===== src/rtl/shmcp_n.sv =====
// ---------------------------------------------------------------------------
// shmcp_n : small stored-program accumulator machine.
//
// The program memory is filled in load mode (state=0), one word per load
// strobe, in address order starting at 0. Once all 2^AW slots are written,
// prog_full is set and stays set. Further load strobes are then ignored.
// In run mode (state=1) the core starts at pc=0. Each instruction takes three
// cycles: FETCH, DECODE and EXEC. The core stops in HALT until state returns
// to 0. Dropping state during FETCH, DECODE or EXEC abandons the current
// instruction. The A, B and R registers and the flags are kept.
//
// Ports
//   clk        rising-edge clock
//   rst        synchronous active-low reset (also clears program memory)
//   state      0 = load mode, 1 = run mode
//   load       program-write strobe, honoured only when state=0
//   instr      instruction word to write, {opcode[3:0], operand[DW-1:0]}
//   pc         current program counter
//   acc        ALU result register R
//   out_data   R captured by the most recent OUT instruction
//   out_valid  one-cycle pulse when out_data updates
//   zf, cf     zero flag, carry/borrow flag
//   busy       high in FETCH, DECODE and EXEC
//   halted     high in HALT
//   prog_full  all program slots have been written
// ---------------------------------------------------------------------------
module shmcp_n #(
   parameter int DW = 8,
   parameter int AW = 4
) (
   input  logic            clk,
   input  logic            rst,
   input  logic            state,
   input  logic            load,
   input  logic [DW+3:0]   instr,
   output logic [AW-1:0]   pc,
   output logic [DW-1:0]   acc,
   output logic [DW-1:0]   out_data,
   output logic            out_valid,
   output logic            zf,
   output logic            cf,
   output logic            busy,
   output logic            halted,
   output logic            prog_full
);

   localparam int          IW     = DW + 4;
   localparam int unsigned DEPTH  = 2 ** AW;
   localparam logic [AW-1:0] AW_ONE = {{(AW-1){1'b0}}, 1'b1};

   typedef enum logic [2:0] {
      S_IDLE,
      S_FETCH,
      S_DECODE,
      S_EXEC,
      S_HALT
   } fsm_e;

   typedef enum logic [3:0] {
      OP_SYS = 4'h0,
      OP_LDA = 4'h1,
      OP_LDB = 4'h2,
      OP_JMP = 4'h3,
      OP_JNZ = 4'h4,
      OP_JZ  = 4'h5,
      OP_JC  = 4'h6
   } op_e;

   typedef enum logic [3:0] {
      SUB_NOP  = 4'h0,
      SUB_ADD  = 4'h1,
      SUB_SUB  = 4'h2,
      SUB_AND  = 4'h3,
      SUB_OR   = 4'h4,
      SUB_XOR  = 4'h5,
      SUB_A_R  = 4'h6,
      SUB_B_R  = 4'h7,
      SUB_OUT  = 4'h8,
      SUB_HALT = 4'hF
   } sub_e;

   // ---------------------------------------------------------------------
   // State
   // ---------------------------------------------------------------------
   fsm_e            fsm_q;
   logic [IW-1:0]   mem_q [DEPTH];
   logic [AW-1:0]   load_addr_q;
   logic            prog_full_q;
   logic [IW-1:0]   ir_q;
   logic [AW-1:0]   pc_q;
   logic [DW-1:0]   a_q, b_q, r_q;
   logic            zf_q, cf_q;
   logic [DW-1:0]   out_data_q;
   logic            out_valid_q;
   logic            busy_q, halted_q;

   // ---------------------------------------------------------------------
   // Execute-stage next values, derived from the instruction register
   // ---------------------------------------------------------------------
   logic [3:0]      opcode_w;
   logic [DW-1:0]   operand_w;
   logic [3:0]      subop_w;
   logic [AW-1:0]   target_w;
   logic [DW:0]     sum_w, diff_w;
   logic [DW-1:0]   a_d, b_d, r_d;
   logic            zf_d, cf_d;
   logic [AW-1:0]   pc_d;
   logic            flags_upd_w, out_fire_w, halt_fire_w;

   always_comb begin
      opcode_w  = ir_q[IW-1:IW-4];
      operand_w = ir_q[DW-1:0];
      subop_w   = operand_w[3:0];
      target_w  = operand_w[AW-1:0];

      // Both results use DW+1 bits. For the sum, the top bit is the carry out.
      // For the difference, the top bit is the borrow, which means A < B unsigned.
      sum_w  = {1'b0, a_q} + {1'b0, b_q};
      diff_w = {1'b0, a_q} - {1'b0, b_q};

      a_d         = a_q;
      b_d         = b_q;
      r_d         = r_q;
      zf_d        = zf_q;
      cf_d        = cf_q;
      pc_d        = pc_q + AW_ONE;
      flags_upd_w = 1'b0;
      out_fire_w  = 1'b0;
      halt_fire_w = 1'b0;

      case (opcode_w)
         OP_SYS: begin
            case (subop_w)
               SUB_ADD: begin
                  r_d         = sum_w[DW-1:0];
                  cf_d        = sum_w[DW];
                  flags_upd_w = 1'b1;
               end
               SUB_SUB: begin
                  r_d         = diff_w[DW-1:0];
                  cf_d        = diff_w[DW];
                  flags_upd_w = 1'b1;
               end
               SUB_AND: begin
                  r_d         = a_q & b_q;
                  cf_d        = 1'b0;
                  flags_upd_w = 1'b1;
               end
               SUB_OR: begin
                  r_d         = a_q | b_q;
                  cf_d        = 1'b0;
                  flags_upd_w = 1'b1;
               end
               SUB_XOR: begin
                  r_d         = a_q ^ b_q;
                  cf_d        = 1'b0;
                  flags_upd_w = 1'b1;
               end
               SUB_A_R:  a_d = r_q;
               SUB_B_R:  b_d = r_q;
               SUB_OUT:  out_fire_w = 1'b1;
               SUB_HALT: begin
                  halt_fire_w = 1'b1;
                  pc_d        = pc_q;
               end
               default: ;
            endcase
         end
         OP_LDA: a_d = operand_w;
         OP_LDB: b_d = operand_w;
         OP_JMP: pc_d = target_w;
         OP_JNZ: if (!zf_q) pc_d = target_w;
         OP_JZ:  if (zf_q)  pc_d = target_w;
         OP_JC:  if (cf_q)  pc_d = target_w;
         default: ;
      endcase

      if (flags_upd_w) zf_d = (r_d == '0);
   end

   // ---------------------------------------------------------------------
   // Sequencer, program loader and architectural registers
   // ---------------------------------------------------------------------
   always_ff @(posedge clk) begin
      if (!rst) begin
         fsm_q       <= S_IDLE;
         for (int unsigned i = 0; i < DEPTH; i++) mem_q[i] <= '0;
         load_addr_q <= '0;
         prog_full_q <= 1'b0;
         ir_q        <= '0;
         pc_q        <= '0;
         a_q         <= '0;
         b_q         <= '0;
         r_q         <= '0;
         zf_q        <= 1'b0;
         cf_q        <= 1'b0;
         out_data_q  <= '0;
         out_valid_q <= 1'b0;
         busy_q      <= 1'b0;
         halted_q    <= 1'b0;
      end else begin
         out_valid_q <= 1'b0;

         // The last slot sets prog_full and leaves load_addr where it is,
         // so later strobes cannot wrap around and overwrite slot 0.
         if (!state && load && !prog_full_q) begin
            mem_q[load_addr_q] <= instr;
            if (load_addr_q == '1) prog_full_q <= 1'b1;
            else                   load_addr_q <= load_addr_q + AW_ONE;
         end

         unique case (fsm_q)
            S_IDLE: begin
               if (state) begin
                  fsm_q  <= S_FETCH;
                  pc_q   <= '0;
                  busy_q <= 1'b1;
               end
            end
            S_FETCH: begin
               if (!state) begin
                  fsm_q  <= S_IDLE;
                  busy_q <= 1'b0;
               end else begin
                  ir_q  <= mem_q[pc_q];
                  fsm_q <= S_DECODE;
               end
            end
            S_DECODE: begin
               if (!state) begin
                  fsm_q  <= S_IDLE;
                  busy_q <= 1'b0;
               end else begin
                  fsm_q <= S_EXEC;
               end
            end
            S_EXEC: begin
               // When the core aborts here, it skips the commit. This
               // leaves A, B, R, the flags and pc unchanged.
               if (!state) begin
                  fsm_q  <= S_IDLE;
                  busy_q <= 1'b0;
               end else begin
                  a_q  <= a_d;
                  b_q  <= b_d;
                  r_q  <= r_d;
                  zf_q <= zf_d;
                  cf_q <= cf_d;
                  pc_q <= pc_d;
                  if (out_fire_w) begin
                     out_data_q  <= r_q;
                     out_valid_q <= 1'b1;
                  end
                  if (halt_fire_w) begin
                     fsm_q    <= S_HALT;
                     busy_q   <= 1'b0;
                     halted_q <= 1'b1;
                  end else begin
                     fsm_q <= S_FETCH;
                  end
               end
            end
            S_HALT: begin
               if (!state) begin
                  fsm_q    <= S_IDLE;
                  halted_q <= 1'b0;
               end
            end
            default: begin
               fsm_q    <= S_IDLE;
               busy_q   <= 1'b0;
               halted_q <= 1'b0;
            end
         endcase
      end
   end

   assign pc        = pc_q;
   assign acc       = r_q;
   assign out_data  = out_data_q;
   assign out_valid = out_valid_q;
   assign zf        = zf_q;
   assign cf        = cf_q;
   assign busy      = busy_q;
   assign halted    = halted_q;
   assign prog_full = prog_full_q;

endmodule


===== config.mk =====
export PLATFORM = ihp-sg13g2
export DESIGN_NAME = shmcp_n
export DESIGN_NICKNAME = d
export VERILOG_FILES = /design/src/rtl/shmcp_n.sv
export SDC_FILE = /design/constraint.sdc
export NUM_CORES = 1
export LEC_CHECK = 0
export BUFFER_PORTS_ARGS = -buffer_cell sg13g2_buf_2
export CORE_ASPECT_RATIO = 0.9
export CORE_MARGIN = 35
export CORE_UTILIZATION = 30
export CTS_CLUSTER_SIZE = 7
export DETAILED_ROUTE_END_ITERATION = 6
export SKIP_LAST_GASP = 1
export SYNTH_ARGS = -nofsm -noshare
export SYNTH_HDL_FRONTEND = slang
export SYNTH_SLANG_ARGS = --single-unit

===== constraint.sdc =====
create_clock -name clk -period 1.77 [get_ports clk]
set_input_delay 0.177 -clock clk [delete_from_list [all_inputs] [get_ports clk]]
set_output_delay 0.177 -clock clk [all_outputs]
set_load 0.05 [all_outputs]

Yosys cells after proc, flatten, opt, wreduce, memory -nomap -nowiden
Memory sizes are Yosys's and may differ from the RTL's. A register that Yosys moved wholly into a read port is not among the register bits.
Index checks and enable logic that the tools add are counted.
{"block": "op_classes", "n_addsub": 4, "eq_ne": 29, "n_mux": 44, "n_bitwise": 6, "n_reduce_logical": 31}
{"operator": "8-bit case mux with 5 select lines", "count": 1}
{"operator": "8-bit case mux with 2 select lines", "count": 2}
{"operator": "4-bit by 3-bit == test with 1-bit output, second input constant", "count": 7}
{"operator": "4-bit two-way mux", "count": 7}
{"operator": "8-bit two-way mux", "count": 3}
{"operator": "4-bit AND reduction", "count": 6}
{"operator": "4-bit case mux with 5 select lines", "count": 1}
{"operator": "1-bit two-way mux", "count": 18}
{"operator": "4-bit by 2-bit == test with 1-bit output, second input constant", "count": 4}
{"operator": "3-bit case mux with 5 select lines", "count": 1}
{"operator": "4-bit == test, second input constant", "count": 3}
{"operator": "12-bit two-way mux", "count": 1}
{"operator": "3-bit two-way mux", "count": 4}
{"operator": "12-bit OR reduction", "count": 1}
{"operator": "2-bit inequality test, second input constant", "count": 5}
{"operator": "2-bit AND reduction", "count": 5}
{"operator": "8-bit by 8-bit adder with 9-bit output", "count": 1}
{"operator": "3-bit AND reduction", "count": 3}
{"operator": "8-bit by 8-bit subtractor with 9-bit output", "count": 1}
{"operator": "4-bit by 1-bit adder with 4-bit output, second input constant", "count": 2}
{"operator": "8-bit AND", "count": 1}
{"operator": "4-bit by 1-bit == test with 1-bit output, second input constant", "count": 2}
{"operator": "8-bit logical NOT", "count": 1}
{"operator": "8-bit OR", "count": 1}
{"operator": "other kinds (20)", "count": 33}
{"block": "word_totals", "ff_bits": 49, "mem_bits_rw": 192, "input_bits": 16, "out_inout_bits": 26, "wordCells": 128, "memories": 1}
{"memory": "mem_q", "words": 16, "width": 12, "read_ports": 1, "rd_ports_with_merged_regs": 1, "write_ports": 16, "line_no": "86", "source": "logic [IW-1:0] mem_q [DEPTH];"}

Depth between registers and ports, before layout
Gate-level depths: netlist of run 1.
{"block": "logic_depth", "ltp_word": 8, "depth_mapped": 11}

Worst setup path after synthesis of run 1
OpenSTA, ideal clock, no wires.
{"block": "synth_timing", "kind": "flip-flop to flip-flop", "start": "reg pc_q[0] (netlist: pc[0])", "end": "reg ir_q[4] (read register of mem_q)", "setup_ns": 0.126, "t_arrival_ns": 1.470, "t_required_ns": 1.644, "setup_slack_ns": 0.174, "path_stages_with_launch": 7, "n_path_buf": 2, "path_cell_list": "dfrbpq_1 -> buf_1 -> buf_1 -> mux4_1 -> mux4_1 -> nand2_1 -> a21oi_1"}
{"item": "from (decl)", "line_no": "90", "source": "logic [AW-1:0] pc_q;"}
{"item": "from (signal assigned)", "line_no": "249", "source": "pc_q <= pc_d;"}
{"item": "to (decl)", "line_no": "89", "source": "logic [IW-1:0] ir_q;"}

Worst setup path after layout of run 1
{"block": "layout_timing", "start": "reg b_q[1]", "end": "reg zf_q (netlist: zf)"}
{"block": "layout_between", "elab_chain_cells": 4, "elab_cells_between_ends": 8}
{"item": "from (decl)", "line_no": "91", "source": "logic [DW-1:0] a_q, b_q, r_q;"}
{"item": "from (signal assigned)", "line_no": "193", "source": "b_q <= '0;"}
{"item": "from (signal assigned)", "line_no": "245", "source": "b_q <= b_d;"}
{"item": "8-bit by 8-bit subtractor with 9-bit output, or another cell as far along", "line_no": "119", "source": "diff_w = {1'b0, a_q} - {1'b0, b_q};"}
{"item": "8-bit case mux with 5 select lines *", "line_no": "133", "source": "case (subop_w)"}
{"item": "8-bit two-way mux *", "line_no": "131", "source": "case (opcode_w)"}
{"item": "8-bit logical NOT *", "line_no": "178", "source": "if (flags_upd_w) zf_d = (r_d == '0);"}
{"item": "to (signal assigned)", "line_no": "247", "source": "zf_q <= zf_d;"}
{"item": "to (decl)", "line_no": "92", "source": "logic zf_q, cf_q;"}
Mark *: on every way between the ends. The rest lies on a longest branch, timed or not.
A chain may end at the register's enable or synchronous reset.

==> results of run 1 <==
[stage by stage]
| stage | power [mW] | cell area, sq um |
|---|---|---|
| after global routing | 14.39 | 29420 |
| after detailed placement | 8.176 | 27060 |
| after CTS | 14.13 | 29340 |
| after floorplan | 8.083 | 26310 |
| final | 14.10 | 29420 |
| after global placement | 8.171 | 27050 |
[report_power, final]
| part | total, mW | switching [mW] | internal [mW] |
|---|---|---|---|
| Sequential | 7.80 | 0.0131 | 7.79 |
| Combinational | 0.325 | 0.238 | 0.0866 |
| Clock | 5.97 | 1.87 | 4.10 |
| Total | 14.1 | 2.12 | 12.0 |
[per-layer routing]
| metal | share of wire (%) | vias up |
|---|---|---|
| Metal5 | 0.020 | - |
| Metal4 | 2.5 | 3 |
| Metal3 | 43 | 204 |
| Metal2 | 55 | 5077 |
| Metal1 | - | 5734 |
[worst min path at each step]
stage | from | end | slack [ns] | cells after the start
floorplan | mem_q[13][0]$_SDFFCE_PN0P_ | mem_q[13][0]$_SDFFCE_PN0P_ | 0.27 | 2
global placement | mem_q[14][0]$_SDFFCE_PN0P_ | mem_q[14][0]$_SDFFCE_PN0P_ | 0.28 | 2
detailed placement | mem_q[12][6]$_SDFFCE_PN0P_ | mem_q[12][6]$_SDFFCE_PN0P_ | 0.28 | 2
CTS | instr[0] | mem_q[0][0]$_SDFFCE_PN0P_ | 0.09 | 3
global route | instr[1] | mem_q[3][1]$_SDFFCE_PN0P_ | 0.08 | 3
finish | instr[0] | mem_q[0][0]$_SDFFCE_PN0P_ | 0.13 | 3
[cells by family after synthesis]
logic type / Yosys count / synth area share [%]
other: 1 / 0.02965
AND/OR/NAND/NOR: 537 / 18.89
XOR/XNOR: 12 / 0.7117
flip-flops: 253 / 50.64
multiplexers: 82 / 10.97
AO/OA/AOI/OAI: 324 / 12.69
buffers and inverters: 194 / 6.072
[final cells by class]
| cell class | count | area (sq um) |
|---|---|---|
| multi-input cells | 955 | 10610 |
| inverters | 51 | 277.6 |
| tie cells | 253 | 1836 |
| clock inverters | 1 | 5.443 |
| clock buffers | 50 | 2268 |
| flip-flops and latches | 253 | 12410 |
| fillers | 4980 | 50210 |
| repair buffers | 240 | 2027 |
[registers in the layout (all words and copies together), names as in the netlist]
register,flops
mem_q,192
busy,1
a_q,8
prog_full,1
out_data,8
b_q,8
fsm_q,3
load_addr_q,4
ir_q,12
pc,4
zf,1
out_valid,1
halted,1
cf,1
acc,8
[placed cells by master (no fill, tap or decap), types with 43 or more instances in the layout]
cell / instances
tiehi: 253
a21oi_1: 43
inv_1: 52
nand3_1: 143
dfrbpq_1: 247
o21ai_1: 224
mux4_1: 60
buf_2: 66
nand2_1: 190
buf_16: 50
buf_1: 160
nor2_1: 68
[worst max-delay path: cells and delay by family, from the launching register on]
family | cells | cell delay, ns
AO/OA/AOI/OAI | 4 | 0.65
multiplexers | 1 | 0.17
AND/OR/NAND/NOR | 3 | 0.60
flip-flops | 1 | 0.19
[repair_timing]
action | in CTS | in global routing
resized for setup | 0 | 11
setup buffers | 0 | 6
setup endpoints to repair | 0 | 3
==> summary.md, run 1 <==
| Metric | Value |
|---|---|
| Leakage power summed over all cells | `3291 nW` |
| Mean number of vias per cell | `6.111` |
| FF-to-FF path depth | `8` |
| Post-synthesis area per instance | `17.45 sq um` |
| Crit path kind | `reg2reg` |
| Final cell count without fillers | `1803` |
| Number of vias in the routed layout | `11018` |
| Leading cell types by total area after synthesis | `dfrbpq_1, mux4_1, o21ai_1, nand2_1, nand3_1` |
| Launch instance of the worst register-to-register path | `b_q[1]$_SDFFE_PN0P_` |
| Number of top-level pins | `42` |
| Maximum Capacitance Violations | `0` |
| Metal4 usage | `0.04263%` |
| Weighted congestion at the end of routability-driven global placement | `0.4568` |
| Wire length on Metal3 | `21090 microns` |
| R2R Path End | `zf$_SDFFE_PN0P_` |
| Share of post-route cells with drive strength above 1 | `8.652%` |
| Most frequent cell on the critical path | `a221oi_1` |
| Pre-CTS setup slack | `0.06175 ns` |
| Grt Metal3 use | `7.921%` |
| Synth top area share | `50.64%` |
| Core region area | `79630 sq um` |
| Ratio of total power to cell area | `479.2 nW/um^2` |
| Clk_skew | `0.009271 ns` |
| Clock latency on the worst-skew pair | `0.27 ns` |
| Global-route usage over all layers | `4.994%` |
| Setup repair after global routing missed its margin | `true` |
| Clock net sink count | `253` |
| Maximum clock frequency | `581.0 MHz` |
| Grt Metal2 use | `12.43%` |
| Total Die Area | `126500 sq um` |
| Setup slack of the most critical reg-to-reg path | `0.05 ns` |
| Number of remaining DRC errors | `0` |
| Antenna diodes | `0` |
| TritonCTS Buffers | `46` |
| Hold Slack | `0.1337 ns` |
| Final critical-path share of the clock period | `97.24%` |
| Metal4 WL | `1240 microns` |
| Cell at the slowest stage of the critical path | `or4_2` |
| Area leader, netlist | `dfrbpq_1` |
| Most frequent cell after synthesis | `dfrbpq_1` |
| Initial antenna violation count | `0` |
| Initial cell density of the core | `30.74%` |
| Cell area after technology mapping | `24480 sq um` |
| Post-route minimum period | `1.721 ns` |
| Global-route wire length before repair | `76530 microns` |
| Cell Chain, Critical Path | `a22oi_1 -> or4_1 -> a221oi_1 -> or4_2 -> nor2_2 -> mux2_1 -> a221oi_1 -> a21o_1` |
| Worst rel slew slack | `83.13%` |
| Fin. Hold Viols | `0` |
| Post-layout net count | `1816` |
| Biggest cell delay along the critical path | `0.30 ns` |
| CTS clk-pin slew, worst paths | `0.03 ns` |
| DRT iter0 DRCs | `610` |
| WL final | `49530 microns` |
| Count of unique library cells instantiated by Yosys | `39` |
| Setup TNS | `0 ns` |
| Result of the run | `finished, final reports clean` |
| Depth of the CTS H-tree | `3` |
| Critical path endpoint category | `flop` |
| Final max-slew violation count | `0` |
| Biggest fanout along the worst timing path | `5` |
| Top FF cell, synth | `dfrbpq_1` |
| Most common library cells after synthesis | `dfrbpq_1, o21ai_1, nand2_1` |
| Type of element launching the critical path | `flop` |
| Timing startpoint of the critical path | `b_q[1]$_SDFFE_PN0P_` |
| Global route overflow | `0` |
| Routed wire length per instance | `27.47 microns` |
| Max-fanout violation count | `0` |
| Horizontal die dimension | `371.1 microns` |
| Post-placement cell count | `1746` |
| Setup crit end | `zf$_SDFFE_PN0P_` |
| Endpoints failing setup | `0` |
| Data required time at the worst endpoint | `1.92 ns` |
| DP Wirelength | `38340 microns` |
| Instance count of the mapped netlist | `1403` |
| Std-Cell Rows | `70` |
| Global route hottest layer | `Metal2` |
| Worst Setup Slack, final | `0.04882 ns` |
| Slew of the pin with the lowest slew margin | `0.4229 ns` |
| Number of buffers inserted for hold repair after clock tree synthesis | `0` |
| CTS tree | `built` |
| Die extent in y | `341.0 microns` |
| Via count of the first global-routing pass | `11141` |
| Worst voltage drop across the vdd grid | `11.58 mV` |
| Post-route antenna net violation count | `0` |
| Maximum clock insertion buffer count | `3` |
| Post-synthesis to final-layout area growth | `20.21%` |
| Routed length on Metal2 | `27200 microns` |
| Post-synthesis sequential area ratio | `50.64%` |
| Critical path data arrival time | `1.88 ns` |
| DRT Pass-1 Iters | `5` |
| Tap cells | `0` |
| Path category of the worst min-delay check | `in2reg` |
| Warnings, synthesis | `1` |
| Core utilization of the finished layout | `36.95%` |
| Synth Register Bits | `253` |
| Maximum number of pins on one net before global-route repair | `9` |
| Root cell of the clock tree | `buf_16` |
| Number of port buffers | `41` |
Note: power is estimated with default switching activity, not from simulation.
==> inputs of run 2 (changes only) <==
RECOVER_POWER = 50   (was unset)
==> run 2 against run 1 <==
  * Routed wire length hardly changed
  * Critical path depth stayed put
  * Cell count stayed put
  * Power hardly changed
  * Maximum frequency is 0.18% higher
  * Die area stayed put
  * Sequential power hardly changed
  * Largest power group unchanged
==> summary.md, run 2 (synthesis gave the netlist of run 1 again) <==
| Metric | Value |
|---|---|
| Max-fanout violation count | `0 (unchanged)` |
| Global-route usage over all layers | `4.994% (unchanged)` |
| Sink of the worst hold path | `mem_q[0][0]$_SDFFCE_PN0P_` |
| Number of buffers inserted for hold repair after clock tree synthesis | `0 (unchanged)` |
| DRT Pass-1 Iters | `5 (unchanged)` |
| Post-route minimum period | `1.718 ns (-0.003120 ns)` |
| Setup TNS | `0 ns (unchanged)` |
| Hold Path Origin | `instr[0]` |
| Critical path data arrival time | `1.87 ns (about the same)` |
| Number of remaining DRC errors | `0 (unchanged)` |
| DP Wirelength | `38340 microns (unchanged)` |
| Maximum clock frequency | `582.1 MHz (+0.18%)` |
| Number of top-level pins | `42 (unchanged)` |
| Biggest cell delay along the critical path | `0.30 ns (about the same)` |
| Global route overflow | `0 (unchanged)` |
| Cell Chain, Critical Path | `a22oi_1 -> or4_1 -> a221oi_1 -> or4_2 -> nor2_2 -> mux2_1 -> a221oi_1 -> a21o_1` |
| TritonCTS Buffers | `46 (unchanged)` |
| Std-Cell Rows | `70 (unchanged)` |
| Maximum clock insertion buffer count | `3 (unchanged)` |
| CTS tree | `built` |
| Most frequent cell on the critical path | `a221oi_1` |
| Type of element launching the critical path | `flop` |
| Final critical-path share of the clock period | `97.07% (-0.18 points)` |
| Post-layout net count | `1816 (unchanged)` |
| Number of buffers and inverters on the critical path | `0 (unchanged)` |
| Biggest fanout along the worst timing path | `5 (unchanged)` |
| WL final | `49520 microns (about the same)` |
| Register bank with the most flops | `mem_q` |
| Initial cell density of the core | `30.74% (unchanged)` |
| Slew of the pin with the lowest slew margin | `0.4269 ns (+0.003981 ns)` |
| Result of the run | `finished, final reports clean` |
| Weighted congestion at the end of routability-driven global placement | `0.4568 (unchanged)` |
| Depth of the CTS H-tree | `3 (unchanged)` |
| Post-route antenna net violation count | `0 (unchanged)` |
| Core utilization of the finished layout | `36.83% (-0.12 points)` |
| Number of vias in the routed layout | `11030 (+0.11%)` |
| Post-synthesis to final-layout area growth | `19.84%` |
| Clock latency on the worst-skew pair | `0.27 ns (about the same)` |
| Critical path endpoint category | `flop` |
| Hold-critical path depth | `3 (unchanged)` |
| Launch instance of the worst register-to-register path | `b_q[1]$_SDFFE_PN0P_` |
| Final max-slew violation count | `0 (unchanged)` |
| FF-to-FF path depth | `8 (unchanged)` |
| Tap cells | `0 (unchanged)` |
| R2R Path End | `zf$_SDFFE_PN0P_` |
| Core region area | `79630 sq um (unchanged)` |
| Cell at the slowest stage of the critical path | `or4_2` |
| Share of post-route cells with drive strength above 1 | `6.545% (-2.1 points)` |
| Antenna diodes | `0 (unchanged)` |
| Via count of the first global-routing pass | `11141 (unchanged)` |
| Leakage power summed over all cells | `3291 nW (about the same)` |
| Number of port buffers | `41 (unchanged)` |
| Maximum Capacitance Violations | `0 (unchanged)` |
| Global-route wire length before repair | `76530 microns (unchanged)` |
| Total Die Area | `126500 sq um (unchanged)` |
| Mean number of vias per cell | `6.118 (+0.11%)` |
| Worst voltage drop across the vdd grid | `11.39 mV (-1.6%)` |
| Initial antenna violation count | `0 (unchanged)` |
| Largest registers | `mem_q (192), ir_q (12)` |
| Die extent in y | `341.0 microns (unchanged)` |
| Crit path kind | `reg2reg` |
| Routed wire length per instance | `27.46 microns (about the same)` |
| Most common library cell in the layout ignoring fill and taps | `tiehi` |
| Maximum number of pins on one net before global-route repair | `9 (unchanged)` |
| Setup slack of the most critical reg-to-reg path | `0.05 ns (about the same)` |
| Clk_skew | `0.009232 ns (-0.00003952 ns)` |
| Number of flip-flops in the largest register | `192 (unchanged)` |
| Path category of the worst min-delay check | `in2reg` |
| Kind of cell with the highest combined delay on the critical path | `compound AO/OA/AOI/OAI gates` |
| Root cell of the clock tree | `buf_16` |
| Sum of internal, switching and leakage power | `14.10 mW (about the same)` |
| Endpoints failing setup | `0 (unchanged)` |
| Setup repair after global routing missed its margin | `true` |
| Fin. Hold Viols | `0 (unchanged)` |
| Clock net sink count | `253 (unchanged)` |
| Horizontal die dimension | `371.1 microns (unchanged)` |
| Worst rel slew slack | `82.98% (-0.16 points)` |
| Ratio of total power to cell area | `480.7 nW/um^2 (+0.30%)` |
| Commonest cells after routing, fill and taps aside | `tiehi, dfrbpq_1, o21ai_1` |
| CTS clk-pin slew, worst paths | `0.03 ns (about the same)` |
| Data required time at the worst endpoint | `1.92 ns (about the same)` |
| DRT iter0 DRCs | `629 (+3.1%)` |
-- run 2: metrics by stage --
step	cell area (sq um)	instances	hold WS, ns	setup slack (ns)
after floorplan	26310	1655	0.2664	0.1742
after global placement	27050	1744	0.2750	0.07639
after detailed placement	27060	1746	0.2792	0.06175
after CTS	29340	1797	0.08507	0.04551
after global routing	29330	1803	0.07567	-0.05024
final	29330	1803	0.1319	0.05194
-- run 2: routing by layer --
metal	vias up	wire [microns]	global-route usage (%)
Metal2	5098	27080	12.43
Metal1	5746	-	-
Metal4	0	1265	0.04263
Metal5	-	0	0
Metal3	186	21170	7.921
-- run 2: worst max path at each step --
| stage | start | to | slack (ns) | cells after the start |
|---|---|---|---|---|
| floorplan | pc[0]$_SDFFE_PN0P_ | ir_q[4]$_SDFFE_PN0P_ | 0.17 | 6 |
| global placement | a_q[1]$_SDFFE_PN0P_ | zf$_SDFFE_PN0P_ | 0.08 | 8 |
| detailed placement | b_q[1]$_SDFFE_PN0P_ | zf$_SDFFE_PN0P_ | 0.06 | 9 |
| CTS | b_q[1]$_SDFFE_PN0P_ | zf$_SDFFE_PN0P_ | 0.05 | 9 |
| global route | b_q[1]$_SDFFE_PN0P_ | zf$_SDFFE_PN0P_ | -0.05 | 8 |
| finish | b_q[1]$_SDFFE_PN0P_ | zf$_SDFFE_PN0P_ | 0.05 | 8 |
-- run 2: layout make-up --
type,count,area (sq um)
multi-input cells,955,10590
clock inverters,1,5.443
fillers,4998,50300
clock buffers,50,2268
flip-flops and latches,253,12410
repair buffers,240,1945
inverters,51,277.6
tie cells,253,1836
-- run 2: where the power goes --
part / total, mW / internal [mW] / switching (mW)
clock: 5.97 / 4.10 / 1.87
sequential: 7.80 / 7.79 / 0.0130
combinational: 0.324 / 0.0857 / 0.238
total: 14.1 / 12.0 / 2.12
-- run 2: tightest hold or removal path: stages --
cell	delay (ns)
buf_2	0.10
nand2_1	0.05
o21ai_1	0.04
-- run 2: repair_timing --
| action | CTS | global route |
|---|---|---|
| resized for setup | 0 | 11 |
| setup endpoints to repair | 0 | 3 |
| setup buffers | 0 | 6 |
